--- src/rtl/hazard_stall_ctl.sv ---
// Pipeline sequencing controller: load-use stalls, branch flushes and memory-wait freezes
// for the IF/ID, ID/EX and EX/MEM latches, with saturating stall/flush counters.
module hazard_stall_ctl #(
  parameter int unsigned MAX_WAIT = 16,
  parameter int unsigned CNT_W    = 16
) (
  input  logic             clk,
  input  logic             rst_n,
  input  logic             id_valid,
  input  logic [4:0]       id_rs,
  input  logic [4:0]       id_rt,
  input  logic             id_uses_rt,
  input  logic             ex_mem_read,
  input  logic [4:0]       ex_rt,
  input  logic             mem_branch_taken,
  input  logic             mem_busy,
  output logic             pc_write,
  output logic             pc_redirect,
  output logic             ifid_write,
  output logic             ifid_flush,
  output logic             idex_write,
  output logic             idex_bubble,
  output logic             exmem_write,
  output logic             exmem_bubble,
  output logic             mem_timeout,
  output logic [1:0]       state,
  output logic [CNT_W-1:0] stall_cnt,
  output logic [CNT_W-1:0] flush_cnt
);

  typedef enum logic [1:0] {
    StRun   = 2'd0,
    StStall = 2'd1,
    StWait  = 2'd2,
    StErr   = 2'd3
  } state_e;

  localparam int unsigned WaitW = (MAX_WAIT > 2) ? $clog2(MAX_WAIT) : 1;

  state_e             state_q, state_d;
  logic [WaitW-1:0]   wait_q, wait_d;
  logic [CNT_W-1:0]   stall_q, stall_d;
  logic [CNT_W-1:0]   flush_q, flush_d;
  logic               timeout_q, timeout_d;
  logic               hazard;

  assign hazard = id_valid & ex_mem_read & (ex_rt != 5'd0) &
                  ((ex_rt == id_rs) | (id_uses_rt & (ex_rt == id_rt)));

  always_comb begin
    state_d      = state_q;
    wait_d       = wait_q;
    stall_d      = stall_q;
    flush_d      = flush_q;
    timeout_d    = timeout_q;
    pc_write     = 1'b0;
    pc_redirect  = 1'b0;
    ifid_write   = 1'b0;
    ifid_flush   = 1'b0;
    idex_write   = 1'b0;
    idex_bubble  = 1'b0;
    exmem_write  = 1'b0;
    exmem_bubble = 1'b0;

    // Controls stay deasserted while reset is held; registers are cleared by the async reset.
    if (!rst_n || state_q == StErr) begin
      timeout_d = 1'b1;
    end else if (mem_busy) begin
      if (wait_q == WaitW'(MAX_WAIT - 1)) begin
        state_d   = StErr;
        timeout_d = 1'b1;
      end else begin
        state_d = StWait;
        wait_d  = wait_q + WaitW'(1);
      end
    end else begin
      wait_d = '0;
      if (mem_branch_taken) begin
        pc_write     = 1'b1;
        pc_redirect  = 1'b1;
        ifid_write   = 1'b1;
        ifid_flush   = 1'b1;
        idex_write   = 1'b1;
        idex_bubble  = 1'b1;
        exmem_write  = 1'b1;
        exmem_bubble = 1'b1;
        state_d      = StRun;
        if (flush_q != '1) flush_d = flush_q + CNT_W'(1);
      end else if (hazard) begin
        idex_write  = 1'b1;
        idex_bubble = 1'b1;
        exmem_write = 1'b1;
        state_d     = StStall;
        if (stall_q != '1) stall_d = stall_q + CNT_W'(1);
      end else begin
        pc_write    = 1'b1;
        ifid_write  = 1'b1;
        idex_write  = 1'b1;
        exmem_write = 1'b1;
        state_d     = StRun;
      end
    end
  end

  always_ff @(posedge clk or negedge rst_n) begin
    if (!rst_n) begin
      state_q   <= StRun;
      wait_q    <= '0;
      stall_q   <= '0;
      flush_q   <= '0;
      timeout_q <= 1'b0;
    end else begin
      state_q   <= state_d;
      wait_q    <= wait_d;
      stall_q   <= stall_d;
      flush_q   <= flush_d;
      timeout_q <= timeout_d;
    end
  end

  assign state       = state_q;
  assign stall_cnt   = stall_q;
  assign flush_cnt   = flush_q;
  assign mem_timeout = timeout_q;

endmodule
--- config.mk ---
export PLATFORM = ihp-sg13g2
export DESIGN_NAME = hazard_stall_ctl
export DESIGN_NICKNAME = d
export VERILOG_FILES = /design/src/rtl/hazard_stall_ctl.sv
export SDC_FILE = /design/constraint.sdc
export NUM_CORES = 1
export LEC_CHECK = 0
export BUFFER_PORTS_ARGS = -buffer_cell sg13g2_buf_2
export CORE_MARGIN = 24
export CORE_UTILIZATION = 35
export DETAILED_ROUTE_END_ITERATION = 12
export GPL_TIMING_DRIVEN = 0
export PLACE_DENSITY = 0.66
export SLEW_MARGIN = 20
export SYNTH_ARGS = -nofsm -noshare
export SYNTH_HDL_FRONTEND = slang
export SYNTH_SLANG_ARGS = --single-unit
--- constraint.sdc ---
create_clock -name clk -period 1.4 [get_ports clk]
set_input_delay 0.07 -clock clk [delete_from_list [all_inputs] [get_ports clk]]
set_output_delay 0.07 -clock clk [all_outputs]
set_load 0.005 [all_outputs]
==> results of run 1 <==
logic make-up after synthesis:
group	count (synthesis)	synth area share, %
simple gates	97	25.3
flops	39	51.0
xor+xnor	34	13.2
compound gates	14	3.58
mux	5	2.42
buf+inv	23	4.51
critical path, delay by kind of cell:
kind	cells	cell delay [ns]
xor+xnor	1	0.15
buf+inv	5	0.71
simple gates	3	0.45
through the flow:
stage	hold WS (ns)	setup TNS, ns
3_5_place_dp	0.283	-4.52
6_report	0.0438	0
2_1_floorplan	0.167	0
4_1_cts	0.0292	0
5_1_grt	0.0238	-0.0149
3_3_place_gp	0.275	-7.90
synthesized netlist by cell type (all sizes together):
cell type  count  area share [%]
xor2          22             8.5
xnor2         12             4.7
or3            1            0.34
nor3          10             2.8
nand4          9             2.6
buf            9             2.5
nand3         13             3.1
and3           2            0.68
dfrbpq        39              51
nor2           7             1.4
a21oi          5             1.2
a21o           1            0.34
nand2         23             4.5
nand2b         5             1.2
nor4          15             5.5
and2           4            0.97
inv           14             2.0
a22oi          2            0.58
nand3b         1            0.34
o21ai          6             1.5
or2            6             1.5
or4            1            0.39
mux2           5             2.4
metal layers:
layer	wire, um	up-vias	part of all wire (%)	track usage (%)
Metal1	-	937	-	-
Metal4	66	0	0.84	0
Metal3	3080	11	39	7.12
Metal2	4680	716	60	12.6
Metal5	0	-	0	0
cells in the final DEF (no fill, tap or decap), types with 2 or more instances in the layout:
cell / count
a21oi_1: 5
or2_1: 6
buf_1: 15
xor2_1: 22
nor4_1: 10
o21ai_1: 6
a22oi_1: 2
nor3_1: 8
nand2b_1: 5
nor3_2: 2
and2_1: 3
mux2_1: 5
buf_4: 13
nand2_1: 23
xnor2_1: 12
nand4_1: 9
nor4_2: 5
buf_8: 3
inv_1: 15
buf_2: 67
nand3_1: 13
dfrbpq_1: 39
nor2_1: 7
and3_1: 2
worst max path at each step:
stage	from	slack, ns	cells past startpoint	to
CTS	rst_n	0.03	9	stall_cnt[1]$_DFFE_PN0P_
global placement	rst_n	-0.40	5	flush_cnt[3]$_DFFE_PN0P_
global route	stall_cnt[1]$_DFFE_PN0P_	-0.01	6	stall_cnt[14]$_DFFE_PN0P_
detailed placement	rst_n	-0.26	7	flush_cnt[3]$_DFFE_PN0P_
floorplan	stall_cnt[2]$_DFFE_PN0P_	0.26	6	stall_cnt[14]$_DFFE_PN0P_
finish	rst_n	0.13	9	stall_cnt[1]$_DFFE_PN0P_
area by class of cell:
class,instances,share of cell area [%]
sequential,39,41.1
multi-input combinational,150,36.1
buffer,9,1.99
inverter,14,1.64
timing repair buffer,80,16.2
clock buffer,9,2.81
clock inverter,1,0.117
power by group through the flow:
stage / logic (mW) / registers (mW) / clock network [mW]
2_1_floorplan: 0.112 / 1.71 / 0
3_3_place_gp: 0.236 / 1.72 / 0
3_5_place_dp: 0.250 / 1.72 / 0
4_1_cts: 0.253 / 1.71 / 0.501
5_1_grt: 0.281 / 1.72 / 0.548
6_report: 0.250 / 1.71 / 0.476
registers in the layout (all words and copies together) (netlist names):
name	flops
flush_cnt	16
mem_timeout	1
stall_cnt	16
state	2
wait_q	4
what timing repair did:
| item | in CTS | in global routing |
|---|---|---|
| gates resized for setup | 2 | 5 |
| setup buffers | 2 | 4 |
| pin swaps | 1 | 3 |
| endpoints found under the setup margin | 7 | 11 |
==> flow_summary.toml, run 1 <==
[finish]
fillers = 601
nNetsFinal = 325
syn_to_final_growth_pct = 24.1
final_cell_area_sq_mm = 0.00465
antenna_cells = 0
finalCoreUtilization_pct = 45.8
drive_gt1_share_pct = 30.1
multi_input_area_sq_mm = 0.00168
ff_latch_area_sq_mm = 0.00191
instances_no_fill = 302

[clock_network]
cts.sinks = 39
clk_pin_slew_ns = 0.04
hold_buffers = 0
max-clock-path-buffers = 2
cts_made_buffers = 9
ctsHtreeMaxLevel = 3
cts_tree = "done"
clkLatencyLatePin_ns = 0.23
cts_root_buf = "buf_4"

[run_status]
outcome = "completed"

[floorplanning]
initial_core_util_pct = 36.9
taps = 0
placementRows = 26
dieArea_sq_mm = 0.0229
die_w_um = 151
die_h_um = 151
pin_count = 65
core_sq_mm = 0.0101

[detailed_routing]
ant_nets = 0
via_per_inst = 5.51
dr.pass1.iters = 6
wl_um = 7830
drc = 0
first_iter_violations = 76
vias = 1664
routedWlPerCell_um = 25.9

[min_path]
holdCritPathClass = "in -> reg"
hp-start = "mem_busy"
holdPathEnd = "wait_q[1]$_DFFE_PN0P_"
min_path_cells = 3

[pwr]
leakage_nw = 366
peakVddDrop_v = 0.00534
power_frac_clock_pct = 19.6
power_switching_mw = 0.440
finalPower_mw = 2.43
combPwrFrac_pct = 10.3
p_seq_share_pct = 70.2
sw_frac_of_total_pct = 18.1
p_int_mw = 1.99
power_density_mw_per_mm2 = 524

[grt]
grt_max_degree = 9
grt_pass1_wl_um = 12100
antenna_found_initial = 0
grt_usage_pct = 4.78
grt_pass1_vias = 1744
grt-ovfl-total = 0

[setup_path]
cp.arrival_ns = 1.37
r2r_cells = 6
cp_slowest_cell = "nor4_1"
max_stage_delay_ns = 0.23
crit_type = "in -> reg"
crit_chain = "buf_2 > buf_1 > buf_2 > and3_1 > buf_2 > nand2_1 > buf_1 > nor4_1 > xor2_1"
cpMostUsedCell = "buf_2"
critPathRequiredTime_ns = 1.50
startpoint_type = "input port"
rrSetupSlack_ns = 0.14
cp_max_fo = 8
endpoint_kind = "flip-flop"
rr_endpoint = "stall_cnt[14]$_DFFE_PN0P_"
r2r-start = "stall_cnt[1]$_DFFE_PN0P_"

[logic_synthesis]
synth_seq_cells = 39
seq_area_frac_synth_pct = 51.0
syn_avg_cell_area_sq_um = 17.7
synthesis.nets = 234
ys_types = 28
synth_cells = 212
synth_area_sq_mm = 0.00374
yosys_warnings = 1

[job]
maxCapViolations = 0

[timing]
finClkSkew_ns = 0.00355
clock.fmax_ghz = 0.787
worstMarginPinSlew_ns = 0.235
rsz0062_at_grt = "yes"
fin_ws_ns = 0.129
finalSetupViolCount = 0
finalCritPeriodShare_pct = 90.8
max_slew_margin_pct = 90.6
finalHoldViolCount = 0
drv_slew = 0
drv_fanout = 0
period_needed_ns = 1.27

[place]
dp_cells = 286
place_ws_ns = -0.260
place_area_sq_mm = 0.00440
gp_congestion = 0.499
place_hpwl_um = 6260
io_buffers = 64
(Power assumes the default switching activity.)
==> run 2, diff against run 1 <==
- PLACE_DENSITY: 0.66 -> 0.69
- clock period: 1.4 -> 1.1 ns (I/O delays scaled with it)
==> run 2 against run 1 <==
Global-route usage up 0.35 points. Largest cell class unchanged. Wire length up 13%. Clock skew is 0.0011 ns higher. Cell count grew 9.9%. Register-to-register slack worse by 0.16 ns. First-iteration DRC count rose by 89%. Sequential power grew 27%. The flow now finishes with violations (setup timing). Clock-buffer cell count is the same. Combinational power increased by 56%. Critical path type is now reg -> reg.
==> flow_summary.toml, run 2 (synthesized netlist as in run 1, its figures left out) <==
[timing]
fin_setup_tns_ns = -0.0706
finClkSkew_ns = 0.00466
hold_slack_ns = 0.0271
finalCritPeriodShare_pct = 102
rsz0062_at_grt = "yes"
drv_fanout = 0
max_slew_margin_pct = 90.5
drv_slew = 0
worstMarginPinSlew_ns = 0.238
fin_ws_ns = -0.0224
period_needed_ns = 1.12
finalSetupViolCount = 4
clock.fmax_ghz = 0.891
finalHoldViolCount = 0

[setup_path]
endpoint_kind = "flip-flop"
cpMostUsedCell = "buf_2"
max_stage_delay_ns = 0.19
r2r-start = "stall_cnt[3]$_DFFE_PN0P_"
crit_type = "reg -> reg"
critPathRequiredTime_ns = 1.20
r2r_cells = 8
rrSetupSlack_ns = -0.02
rr_endpoint = "stall_cnt[11]$_DFFE_PN0P_"
cp_slowest_cell = "dfrbpq_2"
crit_chain = "nand4_1 > buf_2 > nor2_2 > nand3_1 > buf_4 > buf_2 > nor4_2 > xnor2_1"
startpoint_type = "flip-flop"
cp.arrival_ns = 1.22
cp_max_fo = 7

[clock_network]
cts_root_buf = "buf_4"
clkLatencyLatePin_ns = 0.23
clk_pin_slew_ns = 0.04
cts_tree = "done"
max-clock-path-buffers = 2
cts_made_buffers = 9
cts.sinks = 39
ctsHtreeMaxLevel = 3
hold_buffers = 0

[floorplanning]
placementRows = 26
die_w_um = 151
core_sq_mm = 0.0101
pin_count = 65
dieArea_sq_mm = 0.0229
die_h_um = 151
initial_core_util_pct = 36.9
taps = 0

[pwr]
power_switching_mw = 0.588
combPwrFrac_pct = 12.3
p_int_mw = 2.59
peakVddDrop_v = 0.00957
power_frac_clock_pct = 19.3
p_seq_share_pct = 68.4
leakage_nw = 341
power_density_mw_per_mm2 = 613
sw_frac_of_total_pct = 18.5
finalPower_mw = 3.18

[detailed_routing]
dr.pass1.iters = 4
first_iter_violations = 144
via_per_inst = 5.69
routedWlPerCell_um = 26.6
vias = 1889
wl_um = 8840
drc = 0
ant_nets = 0

[grt]
grt_pass1_vias = 1857
grt_pass1_wl_um = 13000
antenna_found_initial = 0
grt_max_degree = 9
grt-ovfl-total = 0
grt_usage_pct = 5.13

[finish]
nNetsFinal = 355
layout_commonest_cell = "buf_2"
drive_gt1_share_pct = 41.6
final_cell_mix = "67 x buf_2, 38 x buf_1, 22 x xor2_1, 22 x nand2_1, 21 x dfrbpq_2"
final_cell_area_sq_mm = 0.00519
syn_to_final_growth_pct = 38.5
antenna_cells = 0

[run_status]
violations = "setup timing"
outcome = "finished, violations left"

[place]
io_buffers = 64
place_hpwl_um = 6370
place_ws_ns = -0.919
place_area_sq_mm = 0.00442
gp_congestion = 0.504

[min_path]
holdCritPathClass = "in -> reg"
hp-start = "mem_busy"
holdPathEnd = "wait_q[0]$_DFFE_PN0P_"
min_path_cells = 3

[job]
maxCapViolations = 0
## run 2: changes by cell type in the layout (fill, tap and decap cells not counted), sizes merged
cell / before / now
buf: 98 / 128
## run 2: cell type report
type	count	area, sq um
buffer	7	90.7
timing repair buffer	112	1110
fill	590	4960
clock buffer	9	131
multi-input combinational	150	1830
sequential	39	1950
inverter	14	78.0
clock inverter	1	5.44
## run 2: stage by stage
step | utilization (%) | instances
2_1_floorplan | - | 212
3_3_place_gp | 42.9 | 276
3_5_place_dp | 43.6 | 286
4_1_cts | 49.1 | 314
5_1_grt | 51.1 | 332
6_report | 51.1 | 332
## run 2: per-layer routing
layer,global-route usage (%),routed length (um),vias up
Metal1,-,-,1001
Metal2,13.8,5220,845
Metal3,7.43,3390,43
Metal4,0,229,0
Metal5,0,0,-
## run 2: power by group through the flow
stage               sequential (mW)  combinational [mW]  clock, mW
finish                         2.17               0.391      0.615
detailed placement             2.20               0.319          0
global route                   2.19               0.438      0.700
floorplan                      2.17               0.143          0
CTS                            2.18               0.361      0.632
global placement               2.19               0.303          0
## run 2: worst max path at each step
stage	start	end	slack, ns	cells after the start
detailed placement	rst_n	flush_cnt[3]$_DFFE_PN0P_	-0.92	9
floorplan	stall_cnt[1]$_DFFE_PN0P_	stall_cnt[14]$_DFFE_PN0P_	-0.008	6
CTS	stall_cnt[3]$_DFFE_PN0P_	stall_cnt[11]$_DFFE_PN0P_	-0.03	8
finish	stall_cnt[3]$_DFFE_PN0P_	stall_cnt[11]$_DFFE_PN0P_	-0.02	8
global route	stall_cnt[2]$_DFFE_PN0P_	stall_cnt[11]$_DFFE_PN0P_	-0.09	8
global placement	rst_n	flush_cnt[3]$_DFFE_PN0P_	-0.60	5
## run 2: what timing repair did
action | CTS | global route
resized for setup | 43 | 29
endpoints found under the setup margin | 47 | 32
setup buffers | 20 | 21
pin swaps | 22 | 22
## run 2: worst max-delay path: cells and delay by family, from the launching register on
family                    cells  cell delay [ns]
and+or+nand+nor               4             0.39
DFF                           1             0.19
xor gates and xnor gates      1             0.11
buffers and inverters         3             0.30
==> run 3, diff against run 2 <==
- BUFFER_PORTS_ARGS: -buffer_cell sg13g2_buf_2 -> -buffer_cell sg13g2_buf_4
- CORE_UTILIZATION: 35 -> 48
- PLACE_DENSITY: 0.69 -> 0.87
==> run 3 against run 2 <==
The flow still finishes with violations (setup timing). Critical endpoint is now stall_cnt[14]$_DFFE_PN0P_. Largest power group unchanged. Combinational power up 18%. Clock skew about the same. Die area down 19%. Sequential share of layout area down 2.9 points. Critical path depth down 2. Fmax down 0.40%. Flip-flop and latch count unchanged. Wire length up 5.0%.
==> flow_summary.toml, run 3 (synthesized netlist as in run 1, its figures left out) <==
[run_status]
outcome = "finished, violations left"
violations = "setup timing"

[finish]
nNetsFinal = 363
layout_commonest_cell = "buf_4"
antenna_cells = 0
syn_to_final_growth_pct = 50.2
finalCoreUtilization_pct = 76.6
drive_gt1_share_pct = 42.1
final_cell_mix = "73 x buf_4, 44 x buf_1, 23 x dfrbpq_2"

[setup_path]
cpMostUsedCell = "nand3_1"
cp_slowest_cell = "dfrbpq_1"
endpoint_kind = "flip-flop"
startpoint_type = "flip-flop"
r2r-start = "stall_cnt[5]$_DFFE_PN0P_"
cp_top_family = "simple AND/OR/NAND/NOR gates"
crit_type = "reg -> reg"
critPathRequiredTime_ns = 1.20
cp_max_fo = 8
max_stage_delay_ns = 0.23
cp.arrival_ns = 1.23
critical_path.startpoint = "stall_cnt[5]$_DFFE_PN0P_"
crit_chain = "nand3_1 > nor2_2 > nand3_1 > buf_4 > nor4_2 > mux2_1"
path_buf_inv = 1

[floorplanning]
dieArea_sq_mm = 0.0186
die_h_um = 136
die_w_um = 136
taps = 0
placementRows = 22
initial_core_util_pct = 51.0
pin_count = 65
core_sq_mm = 0.00734

[pwr]
power_density_mw_per_mm2 = 580
power_switching_mw = 0.599
peakVddDrop_v = 0.00490
finalPower_mw = 3.26
p_seq_share_pct = 67.1
combPwrFrac_pct = 14.2
p_int_mw = 2.66
power_frac_clock_pct = 18.7
leakage_nw = 158
sw_frac_of_total_pct = 18.4

[detailed_routing]
first_iter_violations = 120
dr.pass1.iters = 4
routedWlPerCell_um = 27.3
vias = 1955
dr_wl_metal4_um = 151
wl_metal2_um = 5590
metal3_length_um = 3530
top_layer = "Metal4"
via_per_inst = 5.75
ant_nets = 0
wl_um = 9280
drc = 0

[clock_network]
max-clock-path-buffers = 2
clk_pin_slew_ns = 0.04
ctsHtreeMaxLevel = 3
cts_made_buffers = 9
cts_tree = "done"
cts_root_buf = "buf_4"
cts.sinks = 39
clkLatencyLatePin_ns = 0.22

[grt]
grt-ovfl-total = 0
grt_max_degree = 9
antenna_found_initial = 0
grt_pass1_wl_um = 12900
grt_usage_pct = 6.51
grt_pass1_vias = 1883

[timing]
rsz0062_at_grt = "yes"
finClkSkew_ns = 0.00502
worstMarginPinSlew_ns = 0.249
clock.fmax_ghz = 0.887
finalCritPeriodShare_pct = 102
drv_slew = 0
finalHoldViolCount = 0
fin_ws_ns = -0.0269
period_needed_ns = 1.13
max_slew_margin_pct = 90.1
fin_setup_tns_ns = -0.0466
drv_fanout = 0
finalSetupViolCount = 3

[job]
maxCapViolations = 0

[place]
gp_congestion = 0.494
place_hpwl_um = 6450
io_buffers = 64

[min_path]
hp-start = "mem_busy"
holdCritPathClass = "in -> reg"
[run 3: cell types whose count changed in the layout (fill, tap and decap cells not counted), moves of 2 or more]
cell,previous run,this run
buf_2,67,7
buf_4,13,73
buf_1,38,44
dfrbpq_1,18,16
dfrbpq_2,21,23
nand2_1,22,20
nand2_2,1,3
[run 3: per-layer routing]
layer / up-vias / global-route usage (%)
Metal3: 24 / 9.01
Metal1: 1020 / -
Metal4: 0 / 0.0760
Metal2: 911 / 18.0
Metal5: - / 0
[run 3: cell type report]
class / count / area, sq um
Buffer: 8 / 105
Clock buffer: 9 / 131
Clock inverter: 1 / 5.44
Fill cell: 291 / 1720
Inverter: 14 / 78.0
Multi-Input combinational cell: 150 / 1830
Sequential cell: 39 / 1950
Timing Repair Buffer: 119 / 1530
[run 3: worst paths after layout]
kind                                             end  slack [ns]  cells past startpoint
setup / recovery           stall_cnt[14]$_DFFE_PN0P_       -0.03                      6
hold / removal                 wait_q[0]$_DFFE_PN0P_        0.02                      3
setup reg to reg           stall_cnt[14]$_DFFE_PN0P_       -0.03                      6
hold reg to reg            flush_cnt[10]$_DFFE_PN0P_        0.29                      1
max in group asynchronous  stall_cnt[10]$_DFFE_PN0P_        0.49                      3
min in group asynchronous      wait_q[0]$_DFFE_PN0P_        0.10                      2
[run 3: worst min-delay path, stage by stage]
cell	delay [ns]
buf_4	0.07
nand2_1	0.04
o21ai_1	0.05
[run 3: timing repair]
| item | CTS | global route |
|---|---|---|
| hold endpoints to repair | 0 | 2 |
| setup buffers | 14 | 33 |
| resized for setup | 39 | 36 |
| endpoints found under the setup margin | 47 | 36 |
| hold buffers | 0 | 1 |
| pin swaps | 18 | 29 |
[run 3: power groups by stage]
stage | clock (mW) | sequential, mW | combinational, mW
after global routing | 0.689 | 2.20 | 0.512
after detailed placement | 0 | 2.20 | 0.380
after global placement | 0 | 2.19 | 0.359
after CTS | 0.623 | 2.19 | 0.411
after floorplan | 0 | 2.17 | 0.143
final | 0.612 | 2.19 | 0.463
[run 3: per-stage QoR]
stage,setup WS (ns),std cells,area [sq um],hold WS (ns)
4_1_cts,0.00296,308,5250,0.00441
5_1_grt,-0.101,340,5630,0.00739
6_report,-0.0269,340,5630,0.0210
2_1_floorplan,-0.00764,212,3770,0.152
3_5_place_dp,-0.873,286,4770,0.255
3_3_place_gp,-0.323,276,4700,0.243
